The PDK used here is IHP SG13G2 with a modified .lib file: the timing, capacitance and power values were changed, while the .lef, .gds and wire RC files are unchanged. All results below are for the modified .lib, and differ from what the original PDK gives.

--- src/rtl/mem_pkg.sv ---
// mem_pkg: shared types and defaults for the memory/write-back stage
package mem_pkg;
  localparam int MEM_DATA_W = 32;
  localparam int MEM_REG_AW = 5;
  localparam logic [MEM_REG_AW-1:0] ZERO_REG = '0;
  typedef enum logic {MEM_IDLE, MEM_ACCESS} mem_state_e;
endpackage

--- src/rtl/mem_stage.sv ---
// mem_stage: memory access + write-back stage; execute bundle in, dmem req/ack, rf write port out (optional MEM_MISALIGN_CHK_EN drops misaligned accesses)
module mem_stage #(
  parameter int DATA_W = mem_pkg::MEM_DATA_W,
  parameter int REG_AW = mem_pkg::MEM_REG_AW
) (
  input  logic              clk,
  input  logic              rst,
  input  logic              valid_i,
  input  logic              reg_we_i,
  input  logic [DATA_W-1:0] alu_data_i,
  input  logic [DATA_W-1:0] wdata_i,
  input  logic [REG_AW-1:0] waddr_i,
  input  logic              mem_rd_i,
  input  logic              mem_wr_i,
  output logic              stall_o,
  output logic              dmem_req,
  output logic              dmem_we,
  output logic [DATA_W-1:0] dmem_addr,
  output logic [DATA_W-1:0] dmem_wdata,
  input  logic              dmem_ack,
  input  logic [DATA_W-1:0] dmem_rdata,
  output logic              rf_we,
  output logic [REG_AW-1:0] rf_waddr,
  output logic [DATA_W-1:0] rf_wdata,
  output logic              misalign_o
);
  import mem_pkg::*;
  mem_state_e state_q, state_d;
  logic [DATA_W-1:0] addr_q, addr_d, sdata_q, sdata_d, rf_wdata_q, rf_wdata_d;
  logic [REG_AW-1:0] cap_waddr_q, cap_waddr_d, rf_waddr_q, rf_waddr_d;
  logic store_q, store_d, cap_we_q, cap_we_d, rf_we_q, rf_we_d, mis_q, mis_d;
  logic mem_op, bad;
  assign mem_op = mem_rd_i | mem_wr_i;
`ifdef MEM_MISALIGN_CHK_EN
  assign bad = alu_data_i[1:0] != 2'b00;
`else
  assign bad = 1'b0;
`endif
  always_comb begin
    state_d = state_q;
    addr_d = addr_q;
    sdata_d = sdata_q;
    store_d = store_q;
    cap_we_d = cap_we_q;
    cap_waddr_d = cap_waddr_q;
    rf_we_d = 1'b0;
    rf_waddr_d = '0;
    rf_wdata_d = '0;
    mis_d = 1'b0;
    if (state_q == MEM_IDLE) begin
      if (valid_i && mem_op && bad) mis_d = 1'b1;
      else if (valid_i && mem_op) begin
        state_d = MEM_ACCESS;
        addr_d = alu_data_i & ~DATA_W'(3);
        sdata_d = wdata_i;
        store_d = mem_wr_i;
        cap_we_d = reg_we_i;
        cap_waddr_d = waddr_i;
      end else if (valid_i) begin
        rf_we_d = reg_we_i;
        rf_waddr_d = waddr_i;
        rf_wdata_d = alu_data_i;
      end
    end else if (dmem_ack) begin
      state_d = MEM_IDLE;
      if (!store_q) begin
        rf_we_d = cap_we_q;
        rf_waddr_d = cap_waddr_q;
        rf_wdata_d = dmem_rdata;
      end
    end
    // r0 is hardwired zero, so it is never a write (or forwarding) target
    rf_we_d = rf_we_d && (rf_waddr_d != REG_AW'(ZERO_REG));
  end
  always_ff @(posedge clk) begin
    if (rst) begin
      state_q <= MEM_IDLE;
      addr_q <= '0;
      sdata_q <= '0;
      store_q <= 1'b0;
      cap_we_q <= 1'b0;
      cap_waddr_q <= '0;
      rf_we_q <= 1'b0;
      rf_waddr_q <= '0;
      rf_wdata_q <= '0;
      mis_q <= 1'b0;
    end else begin
      state_q <= state_d;
      addr_q <= addr_d;
      sdata_q <= sdata_d;
      store_q <= store_d;
      cap_we_q <= cap_we_d;
      cap_waddr_q <= cap_waddr_d;
      rf_we_q <= rf_we_d;
      rf_waddr_q <= rf_waddr_d;
      rf_wdata_q <= rf_wdata_d;
      mis_q <= mis_d;
    end
  end
  assign stall_o = state_q == MEM_ACCESS;
  assign dmem_req = state_q == MEM_ACCESS;
  assign dmem_we = store_q;
  assign dmem_addr = addr_q;
  assign dmem_wdata = sdata_q;
  assign rf_we = rf_we_q;
  assign rf_waddr = rf_waddr_q;
  assign rf_wdata = rf_wdata_q;
  assign misalign_o = mis_q;
endmodule
--- config.mk ---
export PLATFORM = ihp-sg13g2
export DESIGN_NAME = mem_stage
export DESIGN_NICKNAME = d
export VERILOG_FILES = /design/src/rtl/mem_pkg.sv /design/src/rtl/mem_stage.sv
export SDC_FILE = /design/constraint.sdc
export NUM_CORES = 1
export LEC_CHECK = 0
export ABC_AREA = 1
export ABC_CLOCK_PERIOD_IN_PS = 2200
export BUFFER_PORTS_ARGS = -buffer_cell sg13g2_buf_2
export CORE_UTILIZATION = 40
export CTS_CLUSTER_DIAMETER = 120
export DETAILED_ROUTE_END_ITERATION = 12
export LIB_FILES = /design/modified/sg13g2_stdcell_typ_1p20V_25C.lib
export PLACE_DENSITY = 0.79
export SKIP_LAST_GASP = 1
export SYNTH_ARGS = -nofsm -noshare
export SYNTH_HDL_FRONTEND = slang
export SYNTH_SLANG_ARGS = --single-unit
--- constraint.sdc ---
create_clock -name clk -period 2.2 [get_ports clk]
set_input_delay 0.44 -clock clk [delete_from_list [all_inputs] [get_ports clk]]
set_output_delay 0.44 -clock clk [all_outputs]
set_load 0.005 [all_outputs]
--- ihp-sg13g2_excerpts/config.mk ---
# Excerpt of ihp-sg13g2/config.mk
# The design's config.mk overrides what is set with ?=.
export DONT_USE_CELLS += \
sg13g2_lgcp_1 \
sg13g2_sighold \
sg13g2_slgcp_1 \
sg13g2_dfrbp_2
export CORE_MARGIN ?= 17.5
export PLACE_DENSITY ?= 0.65
export MIN_ROUTING_LAYER    ?= Metal2
export MAX_ROUTING_LAYER    ?= Metal5
--- ihp-sg13g2_excerpts/tech.lef ---
# Excerpt of ihp-sg13g2/lef/sg13g2_tech.lef
LAYER Metal2
  TYPE ROUTING ;
  DIRECTION VERTICAL ;
  PITCH 0.48 ;
  WIDTH 0.20 ;
END Metal2
LAYER Metal3
  TYPE ROUTING ;
  DIRECTION HORIZONTAL ;
  PITCH 0.42 ;
  WIDTH 0.20 ;
END Metal3
LAYER Metal4
  TYPE ROUTING ;
  DIRECTION VERTICAL ;
  PITCH 0.48 ;
  WIDTH 0.20 ;
END Metal4
LAYER Metal5
  TYPE ROUTING ;
  DIRECTION HORIZONTAL ;
  PITCH 0.42 ;
  WIDTH 0.20 ;
END Metal5
# Excerpt of ihp-sg13g2/lef/sg13g2_stdcell.lef
SITE CoreSite
  CLASS CORE ;
  SIZE 0.48 BY 3.78 ;
END CoreSite
--- ihp-sg13g2_excerpts/setRC.tcl ---
# Excerpt of ihp-sg13g2/setRC.tcl
# Resistance in kohm and capacitance in pF, per um of wire. Final timing uses extracted values instead.
set_layer_rc -layer Metal2 -resistance 2.53519E-03 -capacitance 1.69121E-04
set_layer_rc -layer Metal3 -resistance 1.54329E-03 -capacitance 1.82832E-04
set_layer_rc -layer Metal4 -resistance 6.31424E-04 -capacitance 1.66454E-04
set_layer_rc -layer Metal5 -resistance 6.84051E-04 -capacitance 8.57431E-05
set_wire_rc -signal -resistance 2.07259E-03 -capacitance 1.73072E-04
set_wire_rc -clock -resistance 2.48603E-03 -capacitance 1.44812E-04
--- ihp-sg13g2_excerpts/modified/cells.lib ---
/* modified .lib: these are not the original PDK's values */
/* Excerpt of the modified library that the flow read. It holds, for a selection of cell families,
   the type with the most total area after synthesis (run 1). It also covers part of the worst setup
   path after layout (run 1). Delay tables are given for some arcs of that path, cut to the rows and
   columns near its slews and loads. Where several tables fit an arc's edges, the slowest sets its
   delay; tables that set no delay on this path are left out. Further tables are examples, with
   their first few index points only. Other cells, attributes and tables are omitted. */
/* /design/modified/sg13g2_stdcell_typ_1p20V_25C.lib (modified) */
library (sg13g2_stdcell_typ_1p20V_25C) {
  delay_model : table_lookup;
  capacitive_load_unit (1,pf);
  leakage_power_unit : "1pW";
  time_unit : "1ns";
  voltage_unit : "1V";
  nom_voltage : 1.2;
  power_lut_template (POWER_7x7ds1) {
    variable_1 : input_transition_time;
    variable_2 : total_output_net_capacitance;
  }
  lu_table_template (TIMING_DELAY_7x7ds1) {
    variable_1 : input_net_transition;
    variable_2 : total_output_net_capacitance;
  }
  power_lut_template (passive_POWER_7x1ds1) {
    variable_1 : input_transition_time;
  }
  cell (sg13g2_a21oi_1) {
    area : 9.072;
    cell_leakage_power : 130.504;
    pin (Y) {
      direction : "output";
      function : "!((A1*A2)+B1)";
      max_capacitance : 0.3;
      timing () {
        related_pin : "B1";
        timing_sense : negative_unate;
        timing_type : combinational;
        when : "(A1 * !A2)";
        cell_rise (TIMING_DELAY_7x7ds1) {
          index_1 ("0.0966, 0.174");
          index_2 ("0.001, 0.0234");
          values ( \
            "0.0729037, 0.217381", \
            "0.0898241, 0.251657" \
          );
        }
      }
      internal_power () {
        related_pin : "B1";
        rise_power (POWER_7x7ds1) {
          index_1 ("0.0186, 0.0966");
          index_2 ("0.001, 0.0234");
          values ( \
            "0.00187406, 0.00224798", \
            "0.00182439, 0.00204001" \
          );
        }
      }
    }
    pin (A1) {
      direction : "input";
      capacitance : 0.00286322;
      rise_capacitance : 0.00283662;
      fall_capacitance : 0.00288982;
    }
    pin (A2) {
      direction : "input";
      capacitance : 0.00289702;
      rise_capacitance : 0.00294103;
      fall_capacitance : 0.002853;
    }
    pin (B1) {
      direction : "input";
      capacitance : 0.00273438;
      rise_capacitance : 0.00280136;
      fall_capacitance : 0.0026674;
    }
  }
  cell (sg13g2_buf_1) {
    area : 7.2576;
    pin (X) {
      direction : "output";
      function : "A";
      max_capacitance : 0.3;
      timing () {
        related_pin : "A";
        timing_sense : positive_unate;
        timing_type : combinational;
        cell_rise (TIMING_DELAY_7x7ds1) {
          index_1 ("0.0186, 0.0966, 0.174, 0.3294");
          index_2 ("0.001, 0.0234, 0.039");
          values ( \
            "0.0735573, 0.170666, 0.235159", \
            "0.122802, 0.220857, 0.285455", \
            "0.153606, 0.252753, 0.317228", \
            "0.196704, 0.300002, 0.364355" \
          );
        }
      }
    }
    pin (A) {
      direction : "input";
      capacitance : 0.00172018;
      rise_capacitance : 0.00174247;
      fall_capacitance : 0.00169788;
    }
  }
  cell (sg13g2_buf_8) {
    area : 23.5872;
    cell_leakage_power : 706.544;
    pin (X) {
      direction : "output";
      function : "A";
      max_capacitance : 2.4;
    }
    pin (A) {
      direction : "input";
      capacitance : 0.00650999;
      rise_capacitance : 0.00661873;
      fall_capacitance : 0.00640127;
    }
  }
  cell (sg13g2_dfrbpq_1) {
    area : 48.9888;
    cell_leakage_power : 449.254;
    pin (Q) {
      direction : "output";
      function : "IQ";
      max_capacitance : 0.3;
      timing () {
        related_pin : "CLK";
        timing_sense : non_unate;
        timing_type : rising_edge;
        cell_fall (TIMING_DELAY_7x7ds1) {
          index_1 ("0.0186, 0.0966");
          index_2 ("0.0234, 0.039, 0.0648");
          values ( \
            "0.200753, 0.233982, 0.288825", \
            "0.236979, 0.270339, 0.325153" \
          );
        }
      }
    }
    pin (CLK) {
      direction : "input";
      capacitance : 0.00265889;
      rise_capacitance : 0.00285058;
      fall_capacitance : 0.00243526;
      internal_power () {
        rise_power (passive_POWER_7x1ds1) {
          index_1 ("0.0186, 0.0966, 0.174");
          values ( \
            "0.0110468, 0.0106605, 0.0106869" \
          );
        }
      }
    }
    pin (D) {
      direction : "input";
      capacitance : 0.00136284;
      rise_capacitance : 0.00135315;
      fall_capacitance : 0.00137253;
    }
    pin (RESET_B) {
      direction : "input";
      capacitance : 0.00488319;
      rise_capacitance : 0.00489273;
      fall_capacitance : 0.00487524;
    }
    ff (IQ,IQN) {
      clear : "RESET_B'";
      clocked_on : "CLK";
      next_state : "D";
    }
  }
  cell (sg13g2_inv_1) {
    area : 5.4432;
    cell_leakage_power : 45.9923;
    pin (Y) {
      direction : "output";
      function : "!(A)";
      max_capacitance : 0.3;
    }
    pin (A) {
      direction : "input";
      capacitance : 0.0026954;
      rise_capacitance : 0.00274405;
      fall_capacitance : 0.00264677;
    }
  }
  cell (sg13g2_inv_2) {
    area : 7.2576;
    pin (Y) {
      direction : "output";
      function : "!(A)";
      max_capacitance : 0.6;
      timing () {
        related_pin : "A";
        timing_sense : negative_unate;
        timing_type : combinational;
        cell_rise (TIMING_DELAY_7x7ds1) {
          index_1 ("0.0966, 0.174");
          index_2 ("0.001, 0.0468");
          values ( \
            "0.0501586, 0.188807", \
            "0.0615765, 0.238556" \
          );
        }
      }
    }
    pin (A) {
      direction : "input";
      capacitance : 0.00533439;
      rise_capacitance : 0.00542982;
      fall_capacitance : 0.00523895;
    }
  }
  cell (sg13g2_nand2_1) {
    area : 7.2576;
    cell_leakage_power : 69.0588;
    pin (Y) {
      direction : "output";
      function : "!(A*B)";
      max_capacitance : 0.3;
    }
    pin (A) {
      direction : "input";
      capacitance : 0.00271277;
      rise_capacitance : 0.00275198;
      fall_capacitance : 0.00267357;
    }
    pin (B) {
      direction : "input";
      capacitance : 0.00279943;
      rise_capacitance : 0.00291027;
      fall_capacitance : 0.00268859;
    }
  }
  cell (sg13g2_nand2_2) {
    area : 10.8864;
    pin (Y) {
      direction : "output";
      function : "!(A*B)";
      max_capacitance : 0.6;
      timing () {
        related_pin : "A";
        timing_sense : negative_unate;
        timing_type : combinational;
        cell_fall (TIMING_DELAY_7x7ds1) {
          index_1 ("0.0186, 0.0966");
          index_2 ("0.001, 0.0468");
          values ( \
            "0.0369195, 0.170888", \
            "0.0647234, 0.225947" \
          );
        }
      }
    }
    pin (A) {
      direction : "input";
      capacitance : 0.00525612;
      rise_capacitance : 0.00534317;
      fall_capacitance : 0.00516909;
    }
    pin (B) {
      direction : "input";
      capacitance : 0.00537034;
      rise_capacitance : 0.00559517;
      fall_capacitance : 0.00514551;
    }
  }
  cell (sg13g2_nor2_1) {
    area : 7.2576;
    cell_leakage_power : 63.0219;
    pin (Y) {
      direction : "output";
      function : "!(A+B)";
      max_capacitance : 0.3;
    }
    pin (A) {
      direction : "input";
      capacitance : 0.00231092;
      rise_capacitance : 0.00228926;
      fall_capacitance : 0.00233258;
    }
    pin (B) {
      direction : "input";
      capacitance : 0.00221849;
      rise_capacitance : 0.00227451;
      fall_capacitance : 0.00216246;
    }
  }
  cell (sg13g2_nor2_2) {
    area : 10.8864;
    pin (Y) {
      direction : "output";
      function : "!(A+B)";
      max_capacitance : 0.3;
      timing () {
        related_pin : "B";
        timing_sense : negative_unate;
        timing_type : combinational;
        cell_rise (TIMING_DELAY_7x7ds1) {
          index_1 ("0.0186, 0.0966");
          index_2 ("0.001, 0.0234");
          values ( \
            "0.0388261, 0.124146", \
            "0.0644811, 0.166552" \
          );
        }
      }
    }
    pin (A) {
      direction : "input";
      capacitance : 0.00441052;
      rise_capacitance : 0.00437578;
      fall_capacitance : 0.00444527;
    }
    pin (B) {
      direction : "input";
      capacitance : 0.00425928;
      rise_capacitance : 0.00437085;
      fall_capacitance : 0.00414771;
    }
  }
  cell (sg13g2_o21ai_1) {
    area : 9.072;
    cell_leakage_power : 143.103;
    pin (Y) {
      direction : "output";
      function : "!((A1+A2)*B1)";
      max_capacitance : 0.3;
      timing () {
        related_pin : "A2";
        timing_sense : negative_unate;
        timing_type : combinational;
        cell_fall (TIMING_DELAY_7x7ds1) {
          index_1 ("0.174, 0.3294");
          index_2 ("0.001, 0.0234");
          values ( \
            "0.102369, 0.268807", \
            "0.12281, 0.332124" \
          );
        }
      }
      internal_power () {
        related_pin : "B1";
        rise_power (POWER_7x7ds1) {
          index_1 ("0.0186, 0.0966, 0.174");
          index_2 ("0.001, 0.0234");
          values ( \
            "0.00153626, 0.00200214", \
            "0.00139714, 0.00178803", \
            "0.00153165, 0.00165681" \
          );
        }
      }
    }
    pin (A1) {
      direction : "input";
      capacitance : 0.00310183;
      rise_capacitance : 0.00318705;
      fall_capacitance : 0.00301661;
    }
    pin (A2) {
      direction : "input";
      capacitance : 0.00307335;
      rise_capacitance : 0.00324534;
      fall_capacitance : 0.00290137;
    }
    pin (B1) {
      direction : "input";
      capacitance : 0.00295286;
      rise_capacitance : 0.00303565;
      fall_capacitance : 0.00287007;
    }
  }
  cell (sg13g2_tiehi) {
    area : 7.2576;
    cell_leakage_power : 47.0335;
    pin (L_HI) {
      direction : "output";
      function : "1";
    }
  }
}
Results with the modified .lib:
Use of the excerpt's cells after synthesis (run 1)
- instances and area (cell type ; count ; total area (um^2)):
    dfrbpq_1 ; 108 ; 5290.8
    a21oi_1 ; 74 ; 671.3
    o21ai_1 ; 70 ; 635.0
    inv_1 ; 70 ; 381.0
    nor2_1 ; 39 ; 283.0
    buf_8 ; 10 ; 235.9
    buf_1 ; 12 ; 87.1
    nand2_1 ; 6 ; 43.5
    nand2_2 ; 2 ; 21.8
    nor2_2 ; 2 ; 21.8
    inv_2 ; 2 ; 14.5
    tiehi ; 1 ; 7.3
    types not in the excerpt (9) ; 60 ; 749.9
    all cells ; 456 ; 8443.0

Worst setup path after layout (run 1), arc by arc
Extracted parasitics: loads include the wires, and delays are computed at the effective capacitance, not at the whole load.
- kind: flip-flop to flip-flop
- launch clock arrival: 0.3989 ns
- arc by arc (cell type ; timing arc ; transitions ; input wire delay (ns) ; slew at the input (ns) ; fanout ; output load (pF) ; cell delay (ns) ; arrival at the output (ns)):
    dfrbpq_1 ; CLK -> Q ; rise -> fall ; 0.0000 ; 0.0440 ; 6 ; 0.0323 ; 0.2312 ; 0.6301
    inv_2 ; A -> Y ; fall -> rise ; 0.0007 ; 0.1004 ; 1 ; 0.0059 ; 0.0658 ; 0.6966
    nand2_2 ; A -> Y ; rise -> fall ; 0.0000 ; 0.0508 ; 2 ; 0.0078 ; 0.0698 ; 0.7665
    nor2_2 ; B -> Y ; fall -> rise ; 0.0000 ; 0.0529 ; 5 ; 0.0139 ; 0.1034 ; 0.8699
    buf_2 ; A -> X ; rise -> rise ; 0.0002 ; 0.0962 ; 6 ; 0.0291 ; 0.2024 ; 1.0726
    buf_1 ; A -> X ; rise -> rise ; 0.0004 ; 0.1036 ; 6 ; 0.0226 ; 0.2200 ; 1.2929
    buf_1 ; A -> X ; rise -> rise ; 0.0002 ; 0.1471 ; 8 ; 0.0329 ; 0.2809 ; 1.5740
    o21ai_1 ; A2 -> Y ; rise -> fall ; 0.0004 ; 0.2075 ; 1 ; 0.0060 ; 0.1459 ; 1.7203
    a21oi_1 ; B1 -> Y ; fall -> rise ; 0.0001 ; 0.1091 ; 1 ; 0.0025 ; 0.0853 ; 1.8057
- arrival: 1.8057 ns
- data required time: 2.4815 ns
- setup slack: 0.6758 ns

Results with the modified .lib:
==> qor.csv, run 1 <==
stage,metric,value,unit
power,p_per_area,396,mW/mm^2
floorplanning,start_util,40.6,%
place,io_buffers,210,
setup_path,reg2reg_to,dmem_wdata[6],
drt,wirelength,19300,um
clocking,clk_latency,400,ps
setup_path,critPathArrivalTime,1810,ps
clocking,cts_buffers,17,
sta,fin_setup_tns,0,ps
global_route,grt_max_degree,17,
floorplanning,die_w,180,um
final_layout,final_nets,917,
setup_path,slowest_delay,280,ps
drt,dr.pass1.iters,4,
hold_path,holdCritPathClass,input pin to flop,
setup_path,crit_path_end,dmem_wdata[6],
setup_path,rr_worst_depth,8,
floorplanning,die_y,180,um
clocking,path_clk_slew,40,ps
run_status,status,"complete, but fails checks",
final_layout,area_growth,39.0,%
clocking,clockBufferDepth,2,
floorplanning,ios,214,
sta,finalHoldViolCount,0,
global_route,grt_pass1_vias,4133,
floorplanning,rows,38,
drt,drc,0,
sta,drv_fanout,1,
power,leakagePower,541,nW
final_layout,antennaDiodeCount,0,
setup_path,worstSetupStartpoint,dmem_req,
clocking,cts-root-buf,buf_8,
global_route,grt_util_all_layers,7.92,%
run_status,violations,fanout limit,
drt,first_iter_violations,249,
setup_path,crit_path_end_kind,flop,
sta,fin_worst_skew,3.87,ps
setup_path,critPathBufInv,4,
place,dpl.cell_count,790,
job,maxCapViolations,0,
setup_path,cp.required,2480,ps
power,design_power_total,0.00465,W
clocking,hold_buffers,0,
clocking,cts_setup_buffers,0,
sta,tightest_slew,357,ps
clocking,cts-htree-levels,4,
drt,dr_total_vias,3878,
sta,finalCritPeriodShare,69.3,%
setup_path,crit_chain,inv_2 > nand2_2 > nor2_2 > buf_2 > buf_1 > buf_1 > o21ai_1 > a21oi_1,
sta,rsz0062_at_grt,no,
synthesis,ys_seq_area_share,62.7,%
final_layout,drive_gt1_share,30.7,%
setup_path,critPathMostFrequentCell,buf_1,
global_route,antenna_found_initial,0,
setup_path,crit_fanout,8,
drt,drt-vias-per-instance,4.78,
setup_path,path_depth,8,
floorplanning,die-area,0.0325,mm^2
sta,slew_headroom,85.8,%
sta,layout_min_cycle_time,1520,ps
sta,max_freq,656,MHz
clocking,clock_sinks,108,
synthesis,syn_area,0.00844,mm^2
synthesis,syn_inst,456,
final_layout,multi_input_area,0.00211,mm^2
clocking,cts_tree,built,
place,placed_area,0.0109,mm^2
synthesis,syn_area_per_cell,18.5,um^2
setup_path,start_kind,flop,
global_route,grt_first_pass_wirelength,29200,um
drt,routedWlPerCell,23.7,um
final_layout,fin_area,0.0117,mm^2
power,peakVddDrop,3.77,mV
floorplanning,core_area,0.0208,mm^2
place,hpwl,16000,um
setup_path,r2r-start,dmem_req,
sta,drv_slew,0,
final_layout,regArea,0.00529,mm^2
setup_path,reg2reg_slack,680,ps
synthesis,yosysUniqueCellTypes,21,
setup_path,crit_family,buffers and inverters,
final_layout,fill_cells,1165,
sta,setup_violations,0,
synthesis,ys_ff_latch,108,
synthesis,ys_warn_count,1,
setup_path,worstSetupPathType,flop to flop,
global_route,grt_overflow,0,
place,gp_congestion,0.586,
setup_path,cp_slowest_cell,buf_1,
clocking,ctsResizeCount,0,
drt,ant_nets,0,
final_layout,fin_util,56.4,%
final_layout,stdcell_count,811,
floorplanning,nWellTaps,0,
-- cells by family after synthesis --
logic type / after synthesis / share of synthesized area (%)
and+or+nand+nor: 57 / 5.24
DFF: 108 / 62.7
buffers and inverters: 112 / 12.2
other: 2 / 0.172
AOI/OAI and AO/OA: 177 / 19.7
-- how the worst min path moves through the flow --
stage / startpoint / cells after the start / slack (ps) / to
2_1_floorplan: cap_waddr_q[0] / 2 / 280 / cap_waddr_q[0]
3_3_place_gp: cap_waddr_q[0] / 2 / 300 / cap_waddr_q[0]
3_5_place_dp: cap_waddr_q[1] / 2 / 310 / cap_waddr_q[1]
4_1_cts: wdata_i[18] / 3 / 230 / dmem_wdata[18]
5_1_grt: wdata_i[4] / 3 / 220 / dmem_wdata[4]
6_report: wdata_i[4] / 3 / 250 / dmem_wdata[4]
-- placed cells by master (no fill, tap or decap) --
master,count
a21oi_1,74
a22oi_1,33
buf_1,43
buf_16,16
buf_2,221
buf_4,4
buf_8,1
dfrbpq_1,108
inv_1,70
inv_2,2
inv_4,1
nand2_1,6
nand2_2,2
nand2b_1,2
nor2_1,39
nor2_2,2
nor2b_1,3
nor3_1,3
o21ai_1,70
tiehi,108
tielo,3
-- synthesized netlist by cell type, drive strengths merged --
| library cell | instances | area share, % |
|---|---|---|
| nand2 | 8 | 0.77 |
| dfrbpq | 108 | 63 |
| nor2b | 3 | 0.32 |
| tiehi | 1 | 0.086 |
| nor3 | 3 | 0.32 |
| buf | 39 | 7.4 |
| a22oi | 33 | 4.2 |
| nor2 | 41 | 3.6 |
| a21oi | 74 | 8.0 |
| inv | 73 | 4.8 |
| nand2b | 2 | 0.21 |
| tielo | 1 | 0.086 |
| o21ai | 70 | 7.5 |
-- through the flow --
step	setup slack, ps	hold slack (ps)
floorplan	990	281
global route	514	221
global placement	395	295
finish	676	248
CTS	689	228
detailed placement	377	305
-- final cells by class --
type,instances,share of cell area [%]
flip-flops and latches,108,45.1
repair buffers,264,19.7
multi-input cells,234,18.0
clock buffers,21,6.88
tie cells,111,6.86
inverters,73,3.46
-- per-layer routing --
layer	global-route usage (%)	vias to the layer above	routed length, um
Metal4	0	0	387
Metal2	19.9	1644	10400
Metal1	-	2176	-
Metal3	12.6	58	8480
Metal5	0	-	0
-- tightest hold or removal path, stage by stage --
cell     delay, ps
buf_2           80
inv_1           50
a21oi_1         50
-- flip-flops by register name (all words and copies together) (netlist names) --
register     flops
rf_waddr         5
dmem_req         1
rf_we            1
cap_we_q         1
rf_wdata        32
dmem_wdata      32
dmem_we          1
dmem_addr       30
cap_waddr_q      5
-- report_power, final --
part | internal (W) | total, W | switching [W]
Clock | 0.000996 | 0.00149 | 0.000495
Combinational | 0.000141 | 0.000333 | 0.000192
Sequential | 0.00279 | 0.00283 | 0.0000344
Total | 0.00393 | 0.00465 | 0.000721
Power figures use the tool's default switching activity.
==> run 2: changes to the inputs <==
--- a/config.mk
+++ b/config.mk
@@ -6,13 +6,13 @@
 export NUM_CORES = 1
 export LEC_CHECK = 0
 export ABC_AREA = 1
-export ABC_CLOCK_PERIOD_IN_PS = 2200
+export ABC_CLOCK_PERIOD_IN_PS = 1350
 export BUFFER_PORTS_ARGS = -buffer_cell sg13g2_buf_2
 export CORE_UTILIZATION = 40
 export CTS_CLUSTER_DIAMETER = 120
 export DETAILED_ROUTE_END_ITERATION = 12
 export LIB_FILES = /design/modified/sg13g2_stdcell_typ_1p20V_25C.lib
-export PLACE_DENSITY = 0.79
+export PLACE_DENSITY = 0.81
 export SKIP_LAST_GASP = 1
 export SYNTH_ARGS = -nofsm -noshare
 export SYNTH_HDL_FRONTEND = slang
==> constraint.sdc (replaced) <==
create_clock -name clk -period 1.35 [get_ports clk]
set_input_delay 0.27 -clock clk [delete_from_list [all_inputs] [get_ports clk]]
set_output_delay 0.27 -clock clk [all_outputs]
set_load 0.005 [all_outputs]
Results with the modified .lib:
==> run 2 against run 1 <==
Compared with the run above: the run still ends with fanout limit unresolved; critical path depth fell by 1; setup slack worse by 550 ps; die area unchanged; routed wire length is 1.3% higher; clock-buffer cell count unchanged; critical endpoint is now dmem_addr[7]; highest routed layer unchanged; sequential power grew 63%; clock power increased by 64%; largest cell class unchanged; critical path type unchanged; cell count grew 2.3%.
==> qor.csv, run 2 (same netlist as run 1, synthesis figures left out) <==
stage,metric,value,unit
run_status,status,"complete, but fails checks",
run_status,violations,fanout limit,
clocking,cts_buffers,17,
clocking,clock_sinks,108,
setup_path,slowest_delay,230,ps
clocking,path_clk_slew,50,ps
drt,wl_metal2,10900,um
power,p_per_area,637,mW/mm^2
job,maxCapViolations,0,
drt,drc,0,
setup_path,critPathBufInv,3,
drt,dr.pass1.iters,4,
place,hpwl,16200,um
clocking,cts_tree,built,
drt,routedWlPerCell,23.5,um
sta,setup_slack,125,ps
floorplanning,rows,38,
floorplanning,ios,214,
global_route,grt_pass1_vias,4178,
sta,finalCritPeriodShare,90.8,%
setup_path,crit_path_end_kind,flop,
sta,tightest_slew,237,ps
drt,top_layer,Metal4,
setup_path,crit_fanout,8,
final_layout,antennaDiodeCount,0,
sta,layout_min_cycle_time,1230,ps
setup_path,cp_slowest_cell,buf_4,
final_layout,area_growth,41.6,%
final_layout,fill_cells,1136,
place,io_buffers,210,
sta,setup_violations,0,
floorplanning,die_w,180,um
floorplanning,start_util,40.6,%
clocking,cts-root-buf,buf_8,
sta,drv_slew,0,
global_route,grt_first_pass_wirelength,29100,um
sta,fin_worst_skew,2.94,ps
power,leakagePower,537,nW
setup_path,start_kind,flop,
clocking,cts-htree-levels,4,
final_layout,final_common_cell,buf_2,
setup_path,worstSetupStartpoint,dmem_req,
setup_path,reg2reg_to,dmem_addr[7],
sta,drv_fanout,1,
place,dp_slack,-171,ps
floorplanning,nWellTaps,0,
final_layout,final_nets,936,
drt,ant_nets,0,
global_route,grt_overflow,0,
setup_path,worstSetupPathType,flop to flop,
power,design_power_total,0.00761,W
sta,finalHoldViolCount,0,
power,peakVddDrop,18.8,mV
setup_path,path_depth,7,
setup_path,r2r-start,dmem_req,
sta,max_freq,816,MHz
global_route,grt_max_degree,17,
setup_path,crit_path_end,dmem_addr[7],
setup_path,crit_chain,inv_2 > nand2_2 > nor2_2 > buf_4 > buf_1 > o21ai_1 > a21oi_1,
clocking,clk_latency,410,ps
final_layout,mostFrequentLayoutCells,"235 x buf_2, 108 x dfrbpq_1, 108 x tiehi",
place,gp_congestion,0.580,
final_layout,fin_area,0.0120,mm^2
sta,slew_headroom,90.5,%
drt,drt-vias-per-instance,4.82,
setup_path,reg2reg_slack,120,ps
clocking,clockBufferDepth,2,
final_layout,fin_util,57.4,%
hold_path,holdCritPathClass,input pin to flop,
global_route,antenna_found_initial,0,
floorplanning,die-area,0.0325,mm^2
drt,dr_total_vias,4001,
global_route,grt_util_all_layers,7.86,%
drt,metal4_length,401,um
drt,dr_wl_metal3,8200,um
floorplanning,die_y,180,um
drt,first_iter_violations,180,
setup_path,crit_family,buffers and inverters,
setup_path,critPathArrivalTime,1500,ps
place,placed_area,0.0111,mm^2
sta,timing.hold.ws,72.2,ps
final_layout,drive_gt1_share,32.7,%
floorplanning,core_area,0.0208,mm^2
setup_path,cp.required,1630,ps
drt,wirelength,19500,um
setup_path,rr_worst_depth,7,
==> run 2: cell count changes in the layout (fill, tap and decap cells not counted), sizes merged <==
cell  delta
buf     +19
==> run 2: timing repair <==
| item | in CTS | in global routing |
|---|---|---|
| hold buffers | 0 | 0 |
| hold endpoints to repair | 0 | 0 |
| resized for setup | 0 | 18 |
| setup buffers | 0 | 0 |
| endpoints found under the setup margin | 0 | 46 |
==> run 2: cell type report <==
class | instances | area [um^2] | share of cell area, %
Clock buffer | 21 | 807 | 6.75
Inverter | 73 | 406 | 3.40
Multi-Input combinational cell | 234 | 2120 | 17.7
Sequential cell | 108 | 5290 | 44.2
Tie cell | 111 | 806 | 6.74
Timing Repair Buffer | 283 | 2530 | 21.2
==> run 2: per-layer routing <==
layer	vias up	GRT usage (%)
Metal2	1723	20.1
Metal4	0	0.123
Metal5	-	0
Metal1	2222	-
Metal3	56	12.1
==> run 2: power breakdown <==
part / internal, W / switching [W]
clock: 0.00162 / 0.000812
combinational: 0.000248 / 0.000318
sequential: 0.00455 / 0.0000582
==> run 2: worst min path at each step <==
stage | cells past startpoint | from | to | slack, ps
6_report | 3 | wdata_i[3] | dmem_wdata[3] | 70
5_1_grt | 3 | wdata_i[4] | dmem_wdata[4] | 40
2_1_floorplan | 2 | cap_waddr_q[0] | cap_waddr_q[0] | 280
3_3_place_gp | 2 | cap_waddr_q[4] | cap_waddr_q[4] | 290
4_1_cts | 3 | wdata_i[4] | dmem_wdata[4] | 50
3_5_place_dp | 2 | cap_waddr_q[4] | cap_waddr_q[4] | 300
==> run 2: worst register-to-register path, stage by stage (launching register included) <==
cell      delay (ps)
dfrbpq_1         200
inv_2             50
nand2_2           70
nor2_2           120
buf_4            230
buf_1            200
o21ai_1          140
a21oi_1          100
==> run 2: per-stage QoR <==
stage | cells | setup TNS (ps)
2_1_floorplan | 565 | 0
3_3_place_gp | 809 | -2060
6_report | 830 | 0
5_1_grt | 830 | -9.38
3_5_place_dp | 809 | -3720
4_1_cts | 830 | 0
==> run 3: changes to the inputs <==
--- a/config.mk
+++ b/config.mk
@@ -12,7 +12,7 @@
 export CTS_CLUSTER_DIAMETER = 120
 export DETAILED_ROUTE_END_ITERATION = 12
 export LIB_FILES = /design/modified/sg13g2_stdcell_typ_1p20V_25C.lib
-export PLACE_DENSITY = 0.81
+export PLACE_DENSITY = 0.77
 export SKIP_LAST_GASP = 1
 export SYNTH_ARGS = -nofsm -noshare
 export SYNTH_HDL_FRONTEND = slang
Results with the modified .lib:
==> run 3 against run 2 <==
Compared with the run above: the flow still finishes with violations (fanout limit); clock-buffer cell count unchanged; maximum frequency decreased by 3.2%; sequential power about the same; global-route usage is essentially flat; critical path depth up 2; core utilization increased by 0.58 points; die area is the same; sequential cell count did not move; critical endpoint is now dmem_wdata[17]; largest cell class unchanged.
==> qor.csv, run 3 (same netlist as run 1, synthesis figures left out) <==
stage,metric,value,unit
run_status,violations,fanout limit,
drt,wirelength,19100,um
sta,finalCritPeriodShare,93.7,%
setup_path,critPathArrivalTime,1540,ps
setup_path,critPathBufInv,5,
drt,drc,0,
power,p_per_area,630,mW/mm^2
setup_path,reg2reg_slack,80,ps
place,dp_slack,-209,ps
drt,ant_nets,0,
drt,dr_total_vias,4020,
floorplanning,die-area,0.0325,mm^2
setup_path,worstSetupPathType,flop to flop,
job,maxCapViolations,0,
setup_path,slowest_delay,200,ps
sta,drv_slew,0,
clocking,cts-root-buf,buf_8,
setup_path,cp_slowest_cell,dfrbpq_1,
drt,wl_metal2,10300,um
setup_path,start_kind,flop,
power,switchingPower,0.00117,W
setup_path,cp.required,1630,ps
clocking,clock_sinks,108,
setup_path,crit_chain,inv_2 > nand2_2 > nor2_2 > buf_1 > buf_8 > buf_2 > buf_8 > o21ai_1 > a21oi_1,
drt,dr.pass1.iters,4,
power,pwr-share-comb,7.7,%
final_layout,fill_cells,1111,
final_layout,final_common_cell,buf_2,
drt,top_layer,Metal4,
setup_path,crit_family,buffers and inverters,
sta,drv_fanout,1,
place,dpl.cell_count,816,
drt,routedWlPerCell,22.7,um
sta,slew_headroom,90.8,%
drt,dr_wl_metal3,8540,um
setup_path,crit_fanout,8,
sta,fin_setup_tns,0,ps
final_layout,stdcell_count,841,
sta,finalHoldViolCount,0,
clocking,hold_buffers,0,
global_route,grt_util_all_layers,7.84,%
floorplanning,nWellTaps,0,
power,switching_share,15.4,%
setup_path,path_depth,9,
power,p_seq_share,60.5,%
clocking,clockBufferDepth,2,
floorplanning,rows,38,
sta,setup_violations,0,
global_route,grt_pass1_vias,4275,
final_layout,drive_gt1_share,31.7,%
global_route,grt_first_pass_wirelength,29000,um
global_route,grt_overflow,0,
floorplanning,die_w,180,um
clocking,clk_latency,410,ps
hold_path,holdCritPathClass,input pin to flop,
hold_path,hold_path_depth,3,
power,p_clk_share,31.8,%
setup_path,crit_path_end_kind,flop,
global_route,grt_max_degree,17,
sta,fin_worst_skew,7.23,ps
power,peakVddDrop,8.71,mV
run_status,status,"complete, but fails checks",
final_layout,mostFrequentLayoutCells,"231 x buf_2, 108 x dfrbpq_1, 108 x tiehi",
place,hpwl,16000,um
floorplanning,ios,214,
final_layout,area_growth,43.1,%
sta,layout_min_cycle_time,1270,ps
floorplanning,start_util,40.6,%
floorplanning,core_area,0.0208,mm^2
clocking,cts_buffers,17,
drt,first_iter_violations,158,
floorplanning,die_y,180,um
power,internal-power,0.00644,W
power,design_power_total,0.00761,W
place,io_buffers,210,
setup_path,rr_worst_depth,9,
sta,setup_slack,84.5,ps
sta,max_freq,790,MHz
global_route,antenna_found_initial,0,
drt,metal4_length,245,um
clocking,path_clk_slew,40,ps
place,gp_congestion,0.579,
power,leakagePower,536,nW
drt,drt-vias-per-instance,4.78,
final_layout,antennaDiodeCount,0,
sta,tightest_slew,231,ps
sta,timing.hold.ws,74.0,ps
setup_path,critPathMostFrequentCell,buf_8,
clocking,cts-htree-levels,4,
clocking,cts_tree,built,
final_layout,final_nets,947,
[run 3: cell count changes in the layout (fill, tap and decap cells not counted), sizes merged]
cell,before,now
buf,304,315
[run 3: per-layer routing]
metal,up-vias,GRT usage [%]
Metal1,2243,-
Metal2,1729,19.5
Metal3,48,12.7
Metal4,0,0
Metal5,-,0
[run 3: repair_timing]
action,CTS,global route
setup endpoints to repair,5,53
resized for setup,2,13
setup buffers,0,4
pin swaps,0,1
[run 3: worst register-to-register path, stage delays in order, from the launching register on]
cell and delay [ps]:
dfrbpq_1 200, inv_2 50, nand2_2 80, nor2_2 90, buf_1 130, buf_8 130
buf_2 140, buf_8 140, o21ai_1 100, a21oi_1 90
[run 3: worst paths after layout]
kind | start | end
worst max-delay path | dmem_req | dmem_wdata[17]
worst min-delay path | wdata_i[18] | dmem_wdata[18]
worst max register to register | dmem_req | dmem_wdata[17]
worst min register to register | cap_waddr_q[0] | cap_waddr_q[0]
[run 3: layout make-up]
class / instances / area [um^2] / share of cell area, %
Timing Repair Buffer: 294 / 2660 / 22.0
Clock buffer: 21 / 807 / 6.68
Inverter: 73 / 406 / 3.36
Multi-Input combinational cell: 234 / 2110 / 17.5
Sequential cell: 108 / 5290 / 43.8
Tie cell: 111 / 806 / 6.67
[run 3: power groups by stage]
stage	clock network (W)	registers, W	logic, W
after floorplan	0	0.00466	0.000274
final	0.00242	0.00461	0.000586
after CTS	0.00248	0.00461	0.000565
after detailed placement	0	0.00467	0.000559
after global routing	0.00261	0.00462	0.000664
after global placement	0	0.00466	0.000544
[run 3: per-stage QoR]
step	util [%]	cell area, um^2
finish	58.0	12100
global route	58.0	12100
CTS	57.5	12000
detailed placement	53.5	11100
global placement	53.5	11100
floorplan	-	9240
